==> src/rtl/pc_attack_engine.sv <==
// PC-side attacker for the 5x5 battleship board: picks an unattacked cell (LFSR first, linear scan
// as fallback), issues one write strobe per PC turn, and keeps the PC hit count / win flag.
module pc_attack_engine #(
    parameter int         N         = 5,
    parameter logic [7:0] LFSR_SEED = 8'hB4,
    parameter int         MAX_TRIES = 16
) (
    input  logic                       clk,
    input  logic                       rst,
    input  logic                       pc_turn_State,
    input  logic [N-1:0][N-1:0][1:0]   tablero_jugador,
    input  logic [4:0]                 target_cells,
    output logic                       attack_valid,
    output logic [2:0]                 attack_i,
    output logic [2:0]                 attack_j,
    output logic [1:0]                 attack_val,
    output logic                       turn_done,
    output logic                       board_exhausted,
    output logic [4:0]                 pc_hits,
    output logic                       pc_wins
);

    typedef enum logic [2:0] {IDLE, PICK, CHECK, SCAN, COMMIT, DONE} state_t;

    localparam int          TW       = $clog2(MAX_TRIES + 1);
    localparam logic [3:0]  N4       = 4'(N);
    localparam logic [2:0]  LAST     = 3'(N - 1);
    localparam logic [TW-1:0] TRY_LAST = TW'(MAX_TRIES - 1);
    localparam logic [1:0]  BARCO       = 2'b01;
    localparam logic [1:0]  ATACA_BARCO = 2'b10;
    localparam logic [1:0]  ATACA_AGUA  = 2'b11;

    state_t          state, state_next;
    logic [7:0]      lfsr;
    logic            turn_q;
    logic [TW-1:0]   tries;
    logic [2:0]      cand_i, cand_j;
    logic [2:0]      scan_i, scan_j;

    logic            start, pick_ok, out_of_tries, scan_last;
    logic [1:0]      cand_cell, scan_cell;

    assign start        = pc_turn_State && !turn_q;
    assign pick_ok      = ({1'b0, lfsr[2:0]} < N4) && ({1'b0, lfsr[5:3]} < N4);
    assign out_of_tries = (tries == TRY_LAST);
    assign scan_last    = (scan_i == LAST) && (scan_j == LAST);
    assign cand_cell    = tablero_jugador[cand_i][cand_j];
    assign scan_cell    = tablero_jugador[scan_i][scan_j];

    // The whole block runs on the falling edge of clk.
    // NOTE: sequential state uses non-blocking assignments so every register samples pre-edge values.
    always_ff @(negedge clk or negedge rst) begin
        if (!rst) begin
            state <= IDLE;
        end else begin
            state <= state_next;
        end
    end

    // NOTE: state_next gets a default first so no path through the case infers a latch.
    always_comb begin
        state_next = state;
        case (state)
            IDLE:   if (start) state_next = PICK;
            PICK: begin
                if (pick_ok)           state_next = CHECK;
                else if (out_of_tries) state_next = SCAN;
            end
            CHECK: begin
                if (!cand_cell[1])     state_next = COMMIT;
                else if (out_of_tries) state_next = SCAN;
                else                   state_next = PICK;
            end
            SCAN: begin
                if (!scan_cell[1])     state_next = COMMIT;
                else if (scan_last)    state_next = DONE;
            end
            COMMIT: state_next = DONE;
            DONE:   state_next = IDLE;
            default: state_next = IDLE;
        endcase
    end

    always_comb begin
        attack_valid = (state == COMMIT);
        turn_done    = (state == DONE);
        pc_wins      = (target_cells != 5'd0) && (pc_hits == target_cells);
    end

    // Fibonacci LFSR, taps 8,6,5,4; free-running so the pick sequence depends on turn timing.
    always_ff @(negedge clk or negedge rst) begin
        if (!rst) begin
            lfsr   <= LFSR_SEED;
            turn_q <= 1'b0;
        end else begin
            lfsr   <= {lfsr[6:0], lfsr[7] ^ lfsr[5] ^ lfsr[4] ^ lfsr[3]};
            turn_q <= pc_turn_State;
        end
    end

    always_ff @(negedge clk or negedge rst) begin
        if (!rst) begin
            tries           <= '0;
            cand_i          <= '0;
            cand_j          <= '0;
            scan_i          <= '0;
            scan_j          <= '0;
            attack_i        <= '0;
            attack_j        <= '0;
            attack_val      <= '0;
            pc_hits         <= '0;
            board_exhausted <= 1'b0;
        end else begin
            case (state)
                IDLE: begin
                    if (start) begin
                        tries  <= '0;
                        scan_i <= '0;
                        scan_j <= '0;
                    end
                end
                PICK: begin
                    if (pick_ok) begin
                        cand_i <= lfsr[2:0];
                        cand_j <= lfsr[5:3];
                    end else begin
                        tries <= tries + TW'(1);
                    end
                end
                CHECK: begin
                    if (!cand_cell[1]) begin
                        attack_i   <= cand_i;
                        attack_j   <= cand_j;
                        attack_val <= (cand_cell == BARCO) ? ATACA_BARCO : ATACA_AGUA;
                    end else begin
                        tries <= tries + TW'(1);
                    end
                end
                SCAN: begin
                    if (!scan_cell[1]) begin
                        attack_i   <= scan_i;
                        attack_j   <= scan_j;
                        attack_val <= (scan_cell == BARCO) ? ATACA_BARCO : ATACA_AGUA;
                    end else if (scan_last) begin
                        board_exhausted <= 1'b1;
                    end else if (scan_j == LAST) begin
                        scan_j <= '0;
                        scan_i <= scan_i + 3'd1;
                    end else begin
                        scan_j <= scan_j + 3'd1;
                    end
                end
                COMMIT: begin
                    if (attack_val == ATACA_BARCO && pc_hits != 5'd31) begin
                        pc_hits <= pc_hits + 5'd1;
                    end
                end
                default: ;
            endcase
        end
    end

endmodule

==> config.mk <==
export PLATFORM = ihp-sg13g2
export DESIGN_NAME = pc_attack_engine
export DESIGN_NICKNAME = d
export VERILOG_FILES = /design/src/rtl/pc_attack_engine.sv
export SDC_FILE = /design/constraint.sdc
export NUM_CORES = 1
export LEC_CHECK = 0
export BUFFER_PORTS_ARGS = -buffer_cell sg13g2_buf_4
export CORE_MARGIN = 24
export CORE_UTILIZATION = 40
export CTS_BUF_LIST = sg13g2_buf_2
export CTS_CLUSTER_SIZE = 7
export DETAILED_ROUTE_END_ITERATION = 12
export GPL_TIMING_DRIVEN = 1
export PLACE_DENSITY_LB_ADDON = 0.25
export SKIP_LAST_GASP = 1
export SYNTH_ARGS = -nofsm -noshare
export SYNTH_HDL_FRONTEND = slang
export SYNTH_SLANG_ARGS = --single-unit
==> constraint.sdc <==
create_clock -name clk -period 1.8 [get_ports clk]
set_input_delay 0.36 -clock clk [delete_from_list [all_inputs] [get_ports clk]]
set_output_delay 0.36 -clock clk [all_outputs]
set_load 0.005 [all_outputs]
==> ihp-sg13g2_excerpts/config.mk <==
# Excerpt of ihp-sg13g2/config.mk
# A value set with ?= is a default, which the design's own settings replace.
export DONT_USE_CELLS += \
sg13g2_lgcp_1 \
sg13g2_sighold \
sg13g2_slgcp_1 \
sg13g2_dfrbp_2
export CORE_MARGIN ?= 17.5
export PLACE_DENSITY ?= 0.65
export MIN_ROUTING_LAYER    ?= Metal2
export MAX_ROUTING_LAYER    ?= Metal5
==> ihp-sg13g2_excerpts/tech.lef <==
# Excerpt of ihp-sg13g2/lef/sg13g2_tech.lef
LAYER Metal2
  TYPE ROUTING ;
  DIRECTION VERTICAL ;
  PITCH 0.48 ;
  WIDTH 0.20 ;
END Metal2
LAYER Metal3
  TYPE ROUTING ;
  DIRECTION HORIZONTAL ;
  PITCH 0.42 ;
  WIDTH 0.20 ;
END Metal3
LAYER Metal4
  TYPE ROUTING ;
  DIRECTION VERTICAL ;
  PITCH 0.48 ;
  WIDTH 0.20 ;
END Metal4
LAYER Metal5
  TYPE ROUTING ;
  DIRECTION HORIZONTAL ;
  PITCH 0.42 ;
  WIDTH 0.20 ;
END Metal5
# Excerpt of ihp-sg13g2/lef/sg13g2_stdcell.lef
SITE CoreSite
  CLASS CORE ;
  SIZE 0.48 BY 3.78 ;
END CoreSite
==> ihp-sg13g2_excerpts/setRC.tcl <==
# Excerpt of ihp-sg13g2/setRC.tcl
# Resistance in kohm and capacitance in pF, per um of wire. Final timing uses extracted values instead.
set_layer_rc -layer Metal2 -resistance 2.53519E-03 -capacitance 1.69121E-04
set_layer_rc -layer Metal3 -resistance 1.54329E-03 -capacitance 1.82832E-04
set_layer_rc -layer Metal4 -resistance 6.31424E-04 -capacitance 1.66454E-04
set_layer_rc -layer Metal5 -resistance 6.84051E-04 -capacitance 8.57431E-05
set_wire_rc -signal -resistance 2.07259E-03 -capacitance 1.73072E-04
set_wire_rc -clock -resistance 2.48603E-03 -capacitance 1.44812E-04
==> ihp-sg13g2_excerpts/cells.lib <==
/* Excerpt of the cell library that the flow read, with its values unchanged. It holds, for a
   selection of cell families, the type with the most total area after synthesis (run 1). Everything
   else is left out. */
/* ihp-sg13g2/lib/sg13g2_stdcell_typ_1p20V_25C.lib */
library (sg13g2_stdcell_typ_1p20V_25C) {
  delay_model : table_lookup;
  capacitive_load_unit (1,pf);
  leakage_power_unit : "1pW";
  time_unit : "1ns";
  voltage_unit : "1V";
  nom_temperature : 25;
  nom_voltage : 1.2;
  operating_conditions (sg13g2_stdcell_typ_1p20V_25C) {
    process : 1;
    temperature : 25;
    voltage : 1.2;
  }
  cell (sg13g2_a21oi_1) {
    area : 9.072;
    cell_leakage_power : 114.477;
    pin (Y) {
      direction : "output";
      function : "!((A1*A2)+B1)";
    }
    pin (A1) {
      direction : "input";
      capacitance : 0.00301392;
    }
    pin (A2) {
      direction : "input";
      capacitance : 0.00304949;
    }
    pin (B1) {
      direction : "input";
      capacitance : 0.00287829;
    }
  }
  cell (sg13g2_dfrbpq_1) {
    area : 48.9888;
    cell_leakage_power : 510.516;
    pin (Q) {
      direction : "output";
      function : "IQ";
    }
    pin (CLK) {
      direction : "input";
      capacitance : 0.00276968;
    }
    pin (D) {
      direction : "input";
      capacitance : 0.00141962;
    }
    pin (RESET_B) {
      direction : "input";
      capacitance : 0.00508666;
    }
    ff (IQ,IQN) {
      clear : "RESET_B'";
      clocked_on : "CLK";
      next_state : "D";
    }
  }
  cell (sg13g2_mux2_1) {
    area : 18.144;
    cell_leakage_power : 246.339;
    pin (X) {
      direction : "output";
      function : "(!S*A0)+(S*A1)";
    }
    pin (A0) {
      direction : "input";
      capacitance : 0.00278055;
    }
    pin (A1) {
      direction : "input";
      capacitance : 0.00288461;
    }
    pin (S) {
      direction : "input";
      capacitance : 0.00505031;
    }
  }
  cell (sg13g2_nor2_1) {
    area : 7.2576;
    cell_leakage_power : 82.9235;
    pin (Y) {
      direction : "output";
      function : "!(A+B)";
    }
    pin (A) {
      direction : "input";
      capacitance : 0.00304068;
    }
    pin (B) {
      direction : "input";
      capacitance : 0.00291906;
    }
  }
  cell (sg13g2_o21ai_1) {
    area : 9.072;
    cell_leakage_power : 126.64;
    pin (Y) {
      direction : "output";
      function : "!((A1+A2)*B1)";
    }
    pin (A1) {
      direction : "input";
      capacitance : 0.00337155;
    }
    pin (A2) {
      direction : "input";
      capacitance : 0.0033406;
    }
    pin (B1) {
      direction : "input";
      capacitance : 0.00320963;
    }
  }
}
# The excerpt's cells in the synthesized netlist (run 1)

Cells by type:

| cell                          | number | total area (um2) |
|---|---|---|
| dfrbpq_1                      | 43     | 2106.5 |
| mux2_1                        | 37     | 671.3 |
| a21oi_1                       | 36     | 326.6 |
| o21ai_1                       | 34     | 308.4 |
| nor2_1                        | 27     | 196.0 |
| types not in the excerpt (26) | 196    | 2153.3 |
| all cells                     | 373    | 5762.1 |

==> results.yml, run 1 <==
synthesis:
  syn_avg_cell_area_sq_um: 15.4
  syn-cell-area_sq_um: 5760
  syn_inst: 373
  syn_nets: 431
  synth-seq-cells: 43
  synthDistinctLibCells: 31
  ys_warn_count: 1
  synth_seq_area_share_pct: 36.6
critical_path:
  rr_endpoint: "scan_j[2]"
  worstPathCellList: "buf_16 > mux4_1 > a221oi_1 > nor4_1 > a221oi_1 > buf_2 > o21ai_1 > buf_2 > buf_1 > a21oi_1 > o21ai_1"
  end_kind: "flop"
  cp_max_fo: 4
  worstPathArrival_ps: 1520
  worstPathRequired_ps: 1050
  crit_path_top_delay_cell: "mux4_1"
  critPathMaxStageDelay_ps: 180
  rr_startpoint: "scan_i[1]"
  cp-start-kind: "primary input"
  path_class: "in2reg"
  r2r_cells: 11
  reg2reg_slack_ps: 100
layout:
  syn2layout_area_growth_pct: 44.9
  stdcell_count: 585
  layout.nets: 640
  fin_util_pct: 59.4
  diodes: 0
  final_layout_size_suffix_gt1_share_pct: 25.1
floorplan:
  die_y_um: 168
  fp.dieW_um: 168
  io_pins: 75
  nWellTaps: 0
  start_util_pct: 41.0
  rows: 31
  core-area_sq_um: 14100
  die_area_sq_um: 28200
routing:
  drtPass1Iterations: 4
  viasPerCell: 5.84
  ant_nets: 0
  drc_errors: 0
  wl_mm: 15.3
  wire_per_inst_um: 26.1
  via_count: 3415
  drt_iter0_markers: 216
clock_network:
  numClockSinks: 43
  clockBufferDepth: 2
  hold_buffers: 0
  clock_latency_ps: 290
  htree_levels: 3
  cts_tree: "built"
  cts_root_buf: "buf_2"
  clk_pin_slew_worst_paths_ps: 40
  cts_buffers: 9
global_route:
  grt_pass1_vias: 3508
  antenna_found_initial: 0
  grt_usage_pct: 7.28
  grt_start_max_net_pins: 9
  grt_pass1_wl_mm: 23.7
  overflow: 0
min_path:
  min_to: "lfsr[1]"
  hp-start: "lfsr[0]"
  min_path_cells: 0
  hold_path_class: "reg2reg"
sta:
  fin_hold_ws_ps: 222
  drv_fanout: 0
  worst_pin_slew_ps: 231
  finClkSkew_ps: 23.9
  setup_slack_ps: -469
  rsz0062_at_grt: "true"
  slew_headroom_pct: 90.8
  final-max-slew-violation-count: 0
  hold_viol_final: 0
  finalSetupViolCount: 35
power_and_ir_drop:
  total_power_uw: 4180
  vdd_drop_max_uv: 10300
  cellPowerDensity_nw_per_um2: 501
  leakagePower_uw: 0.417
placement:
  place_worst_setup_slack_ps: -740
  port_buffers: 74
  detailed_place_hpwl_mm: 11.9
  dp_cells: 498
  gp_congestion: 0.527
status:
  violations: "setup timing"
  outcome: "complete, but fails checks"
run:
  maxCapViolations: 0
-- cell usage in the layout, fill, tap and decap left out, types with 24 or more instances in the layout --
cell and n:
a21oi_1 29, buf_1 83, buf_4 49, buf_8 34, dfrbpq_1 27, inv_1 74, mux2_1 37, nand2_1 24
o21ai_1 34
-- cells in the mapped netlist --
| cell type | count | area share, % |
|---|---|---|
| nor2b_1 | 12 | 1.9 |
| and3_1 | 2 | 0.44 |
| nand2_2 | 1 | 0.19 |
| and4_1 | 1 | 0.25 |
| inv_2 | 1 | 0.13 |
| a221oi_1 | 8 | 2.0 |
| mux2_1 | 37 | 12 |
| nor2_1 | 27 | 3.4 |
| nand2_1 | 26 | 3.3 |
| o21ai_1 | 34 | 5.4 |
| or2_1 | 2 | 0.31 |
| nor2b_2 | 1 | 0.22 |
| buf_1 | 14 | 1.8 |
| nor3_1 | 11 | 1.7 |
| inv_1 | 27 | 2.6 |
| buf_4 | 3 | 0.76 |
| a21oi_1 | 36 | 5.7 |
| mux4_1 | 9 | 6.0 |
| a22oi_1 | 11 | 2.1 |
| xnor2_1 | 7 | 1.8 |
| buf_2 | 7 | 1.1 |
| a21o_1 | 5 | 1.1 |
| buf_8 | 5 | 2.0 |
| or4_1 | 1 | 0.25 |
| nand3_1 | 12 | 1.9 |
| nor4_1 | 3 | 0.57 |
| nand2b_1 | 11 | 1.7 |
| nand4_1 | 7 | 1.3 |
| and2_1 | 8 | 1.3 |
| buf_16 | 1 | 0.79 |
| dfrbpq_1 | 43 | 37 |
-- timing repair --
action                                  CTS  global route
endpoints found under the setup margin   40            40
pin swaps                                12            13
resized for setup                        64            27
setup buffers                            20            18
-- layout make-up --
| type | count | area (sq um) |
|---|---|---|
| timing repair buffer | 186 | 2510 |
| multi-input combinational | 272 | 3210 |
| inverter | 27 | 149 |
| clock buffer | 9 | 81.6 |
| fill | 796 | 5710 |
| sequential | 43 | 2140 |
| clock inverter | 48 | 261 |
-- sequential cells by signal, indices dropped and copies added (netlist names), 2 cells and up --
signal,flops
scan_j,3
state,3
pc_hits,5
attack_j,3
scan_i,3
attack_val,2
lfsr,8
tries,5
cand_i,3
cand_j,3
attack_i,3
-- worst max-delay path, delay by kind of cell --
| family | cells | cell delay [ps] |
|---|---|---|
| buffers and inverters | 4 | 380 |
| AO/OA/AOI/OAI | 5 | 450 |
| AND/OR/NAND/NOR | 1 | 160 |
| multiplexers | 1 | 180 |
-- per-layer routing --
layer | wire length, um | part of all wire, % | GRT usage (%)
Metal2 | 8380 | 55 | 18.9
Metal5 | 0 | 0 | 0
Metal4 | 626 | 4.1 | 0.238
Metal3 | 6250 | 41 | 10.9
-- how the worst max path moves through the flow --
stage / from / endpoint / slack, ps
finish: tablero_jugador[45] / tries[2] / -470
detailed placement: tablero_jugador[9] / scan_i[2] / -740
global placement: tablero_jugador[3] / tries[1] / -720
global route: pc_hits[4] / pc_wins / -500
CTS: tablero_jugador[45] / tries[4] / -400
floorplan: tablero_jugador[13] / attack_i[1] / -580
-- where the power goes --
group	switching, uW	internal [uW]	total, uW
Combinational	815	1050	1870
Clock	344	181	525
Sequential	180	1610	1790
Total	1340	2850	4180
-- kinds of logic after synthesis --
| group | share of synthesized area, % |
|---|---|
| compound gates | 16.2 |
| xor+xnor | 1.76 |
| buf+inv | 9.13 |
| flops | 36.6 |
| mux | 17.6 |
| simple gates | 18.7 |
-- per-stage QoR --
step / TNS (ps) / cell area [sq um]
finish: -10350 / 8350
CTS: -9470 / 8140
detailed placement: -15580 / 7220
global placement: -15360 / 7220
global route: -12240 / 8350
floorplan: -10390 / 5830
Power figures use the tool's default switching activity.
==> inputs of run 2 (changes only) <==
--- a/config.mk
+++ b/config.mk
@@ -6,6 +6,7 @@
 export NUM_CORES = 1
 export LEC_CHECK = 0
 export BUFFER_PORTS_ARGS = -buffer_cell sg13g2_buf_4
+export CORE_ASPECT_RATIO = 1.1
 export CORE_MARGIN = 24
 export CORE_UTILIZATION = 40
 export CTS_BUF_LIST = sg13g2_buf_2
==> results.yml, run 2 (synthesis results as in run 1) <==
power_and_ir_drop:
  cellPowerDensity_nw_per_um2: 511
  power_frac_comb_pct: 43.4
  p_seq_share_pct: 43.6
  sw_frac_of_total_pct: 32.2
  internal_power_uw: 2820
  total_power_uw: 4160
  vdd_drop_max_uv: 9340
  power_switching_uw: 1340
  leakagePower_uw: 0.411
  clockPowerShare_pct: 13.0
floorplan:
  core-area_sq_um: 13800
  die_area_sq_um: 28200
  rows: 32
  fp.dieW_um: 162
  start_util_pct: 41.7
  io_pins: 75
  nWellTaps: 0
  die_y_um: 174
sta:
  hold_viol_final: 0
  final-max-slew-violation-count: 0
  setup_slack_ps: -459
  finClkSkew_ps: 32.6
  rsz0062_at_grt: "true"
  drv_fanout: 0
  finalSetupViolCount: 39
  worst_pin_slew_ps: 262
  slew_headroom_pct: 89.5
global_route:
  busiest_layer: "Metal2"
  antenna_found_initial: 0
  use_metal4_pct: 0.141
  grt.metal3_usage_pct: 10.9
  grt_pass1_vias: 3416
  overflow: 0
  grt_start_max_net_pins: 9
  grt_usage_pct: 7.22
  globalRoutemetal2Util_pct: 18.7
  grt_pass1_wl_mm: 23.3
placement:
  gp_congestion: 0.627
  place_worst_setup_slack_ps: -763
  detailed_place_hpwl_mm: 12.2
  place_area_sq_um: 7190
  port_buffers: 74
layout:
  syn2layout_area_growth_pct: 41.5
  largest_register: "lfsr"
  final_cell_mix: "75 x buf_1, 74 x inv_1, 52 x buf_4"
  largest_reg_flops: 8
  final_common_cell: "buf_1"
  final_area_sq_um: 8150
  diodes: 0
  reg_top3: "lfsr x8, pc_hits x5, tries x5"
  fin_util_pct: 59.0
  final_layout_size_suffix_gt1_share_pct: 24.7
  layout.nets: 629
run:
  maxCapViolations: 0
routing:
  drc_errors: 0
  via_count: 3443
  drt_iter0_markers: 180
  viasPerCell: 6.00
  wl_mm: 15.4
  wire_per_inst_um: 26.8
  drtPass1Iterations: 4
  ant_nets: 0
clock_network:
  clk_pin_slew_worst_paths_ps: 30
  cts_root_buf: "buf_2"
  htree_levels: 3
  hold_buffers: 0
  cts_buffers: 9
  cts_tree: "built"
  clock_latency_ps: 300
  clockBufferDepth: 2
  numClockSinks: 43
critical_path:
  cp-start-kind: "primary input"
  reg2reg_slack_ps: 120
  path_class: "in2reg"
  end_kind: "flop"
  worstPathRequired_ps: 1060
  rr_startpoint: "state[1]"
  worstPathArrival_ps: 1520
  cp_max_fo: 6
  crit_start: "tablero_jugador[13]"
min_path:
  hp-start: "lfsr[0]"
  hold_path_class: "reg2reg"
status:
  outcome: "complete, but fails checks"
  violations: "setup timing"
## run 2: cell types whose count changed in the layout (fill, tap and decap cells not counted), moves of 2 or more
cell / change
a21oi_1: +3
a21oi_2: -3
buf_1: -8
buf_16: -4
buf_2: -3
buf_4: +3
nor4_1: -2
nor4_2: +2
## run 2: final cells by class
cell class                      count  area, sq um
Fill cell                         781         5670
Multi-Input combinational cell    272         3210
Timing Repair Buffer              175         2320
Sequential cell                    43         2140
Clock inverter                     48          261
Inverter                           27          149
Clock buffer                        9         81.6
## run 2: path summary, 6_finish.rpt
path	endpoint	cells past startpoint
worst max-delay path	attack_j[0]	10
worst min-delay path	lfsr[1]	0
worst max register to register	pc_hits[3]	15
worst min register to register	lfsr[1]	0
max in group asynchronous	cand_j[0]	2
min in group asynchronous	tries[3]	1
## run 2: power by group through the flow
| stage | Clock (uW) | Sequential [uW] | Combinational, uW |
|---|---|---|---|
| 6_report | 542 | 1820 | 1810 |
| 4_1_cts | 533 | 1810 | 1760 |
| 3_5_place_dp | 104 | 1790 | 1530 |
| 2_1_floorplan | 104 | 1680 | 1160 |
| 5_1_grt | 627 | 1840 | 1960 |
| 3_3_place_gp | 104 | 1790 | 1530 |
## run 2: through the flow
| stage | cells | hold WS [ps] | TNS, ps |
|---|---|---|---|
| 2_1_floorplan | 373 | 200 | -10390 |
| 3_3_place_gp | 496 | 220 | -16030 |
| 3_5_place_dp | 496 | 223 | -15590 |
| 4_1_cts | 568 | 228 | -10050 |
| 5_1_grt | 574 | 234 | -12270 |
| 6_report | 574 | 223 | -10180 |
## run 2: layer usage
layer	vias to the layer above	wire length [um]	share of wire [%]
Metal5	-	0	0
Metal4	0	593	3.9
Metal3	87	6570	43
Metal2	1598	8210	53
Metal1	1758	-	-
## run 2: what timing repair did
action / 4_1_cts / 5_1_grt
resized for setup: 53 / 23
pin swaps: 13 / 12
setup buffers: 19 / 10
setup endpoints to repair: 40 / 41
## run 2: critical path, stage by stage
cell	delay, ps
buf_16	60
mux4_1	190
a221oi_1	200
nor4_2	70
a221oi_1	100
buf_2	130
nand2_2	50
o21ai_1	80
buf_8	130
mux2_1	160
==> inputs of run 3 (changes only) <==
==> constraint.sdc (replaced) <==
create_clock -name clk -period 2.5 [get_ports clk]
set_input_delay 0.5 -clock clk [delete_from_list [all_inputs] [get_ports clk]]
set_output_delay 0.5 -clock clk [all_outputs]
set_load 0.005 [all_outputs]
==> results.yml, run 3 (synthesis results as in run 1) <==
power_and_ir_drop:
  vdd_drop_max_uv: 3120
  cellPowerDensity_nw_per_um2: 365
  leakagePower_uw: 0.429
  sw_frac_of_total_pct: 32.3
  clockPowerShare_pct: 13.3
  total_power_uw: 2850
  p_seq_share_pct: 45.2
  power_frac_comb_pct: 41.5
  power_switching_uw: 920
  internal_power_uw: 1930
sta:
  slew_headroom_pct: 87.8
  finClkSkew_ps: 14.0
  final-max-slew-violation-count: 0
  finalSetupViolCount: 23
  drv_fanout: 0
  fin_hold_ws_ps: 219
  hold_viol_final: 0
  worst_pin_slew_ps: 305
  rsz0062_at_grt: "true"
  setup_slack_ps: -238
  tns_ps: -3970
layout:
  final_cell_mix: "73 x inv_1, 62 x buf_4, 57 x buf_1"
  layout.nets: 601
  largest_register: "lfsr"
  diodes: 0
  stdcell_count: 546
  final_common_cell: "inv_1"
  syn2layout_area_growth_pct: 35.6
  fillers: 780
  final_layout_size_suffix_gt1_share_pct: 22.0
  largest_reg_flops: 8
  reg_top3: "lfsr x8, pc_hits x5, tries x5"
routing:
  drtPass1Iterations: 4
  drc_errors: 0
  ant_nets: 0
  viasPerCell: 5.92
  wire_per_inst_um: 26.9
  wl_mm: 14.7
  drt_iter0_markers: 181
  via_count: 3233
placement:
  dp_cells: 477
  detailed_place_hpwl_mm: 11.6
  gp_congestion: 0.592
  port_buffers: 74
critical_path:
  end_kind: "flop"
  path_class: "in2reg"
  r2r_cells: 10
  rr_endpoint: "attack_i[1]"
  cp-start-kind: "primary input"
  reg2reg_slack_ps: 700
  rr_startpoint: "scan_i[1]"
  worstPathRequired_ps: 1410
  cp_max_fo: 6
  worstPathArrival_ps: 1640
clock_network:
  clock_latency_ps: 280
  clockBufferDepth: 2
  clk_pin_slew_worst_paths_ps: 30
  htree_levels: 3
  cts_tree: "built"
  cts_buffers: 9
  numClockSinks: 43
  cts_root_buf: "buf_2"
floorplan:
  nWellTaps: 0
  die_y_um: 174
  core-area_sq_um: 13800
  die_area_sq_um: 28200
  fp.dieW_um: 162
  io_pins: 75
  rows: 32
  start_util_pct: 41.7
global_route:
  grt_start_max_net_pins: 9
  antenna_found_initial: 0
  grt_pass1_vias: 3255
  grt_usage_pct: 6.81
  grt_pass1_wl_mm: 22.0
  overflow: 0
status:
  violations: "setup timing"
  outcome: "complete, but fails checks"
min_path:
  min_to: "lfsr[1]"
  hp-start: "lfsr[0]"
  hold_path_class: "reg2reg"
  min_path_cells: 0
run:
  maxCapViolations: 0
-- run 3: changes by cell type in the layout (fill, tap and decap cells not counted), sizes merged --
cell / previous run / this run
buf: 184 / 156
-- run 3: worst max-delay path by stage --
stage	from	end	slack (ps)
final	tablero_jugador[13]	attack_i[1]	-240
after global routing	tablero_jugador[47]	attack_i[0]	-260
after CTS	tablero_jugador[47]	attack_i[0]	-190
after detailed placement	tablero_jugador[13]	attack_j[2]	-520
after global placement	tablero_jugador[13]	attack_j[1]	-520
after floorplan	tablero_jugador[13]	attack_i[1]	-370
-- run 3: power groups by stage --
| stage | clock (uW) | combinational (uW) | sequential (uW) |
|---|---|---|---|
| after floorplan | 75.0 | 832 | 1210 |
| after global placement | 75.0 | 1060 | 1290 |
| after detailed placement | 75.0 | 1060 | 1290 |
| after CTS | 385 | 1120 | 1290 |
| after global routing | 444 | 1280 | 1310 |
| final | 380 | 1180 | 1290 |
-- run 3: layout make-up --
cell class / count / area (sq um) / share of cell area [%]
multi-input cells: 272 / 3180 / 40.6
flip-flops and latches: 43 / 2120 / 27.1
repair buffers: 147 / 2020 / 25.9
clock inverters: 48 / 261 / 3.34
inverters: 27 / 151 / 1.93
clock buffers: 9 / 81.6 / 1.05
-- run 3: what timing repair did --
action,in CTS,in global routing
setup buffers,8,6
endpoints found under the setup margin,27,28
pin swaps,12,10
hold buffers,0,0
gates resized for setup,31,18
gates cloned,0,0
-- run 3: through the flow --
| stage | area [sq um] | utilization [%] | setup WS [ps] |
|---|---|---|---|
| 4_1_cts | 7620 | 55.1 | -189 |
| 6_report | 7810 | 56.5 | -238 |
| 3_3_place_gp | 6980 | 50.5 | -518 |
| 5_1_grt | 7810 | 56.5 | -260 |
| 2_1_floorplan | 5780 | - | -373 |
| 3_5_place_dp | 6980 | 50.5 | -521 |
-- run 3: worst max-delay path: stages --
cell and delay (ps):
buf_8 60, mux4_1 190, a221oi_1 160, nor4_1 70
a221oi_1 120, buf_2 140, nand2_2 60, o21ai_1 70
buf_8 120, mux2_1 150
-- run 3: metal layers --
metal   wire (um)  part of all wire [%]  track usage (%)
Metal2       7770                    53             16.9
Metal3       6380                    43             10.6
Metal4        514                   3.5            0.424
Metal5          0                     0                0
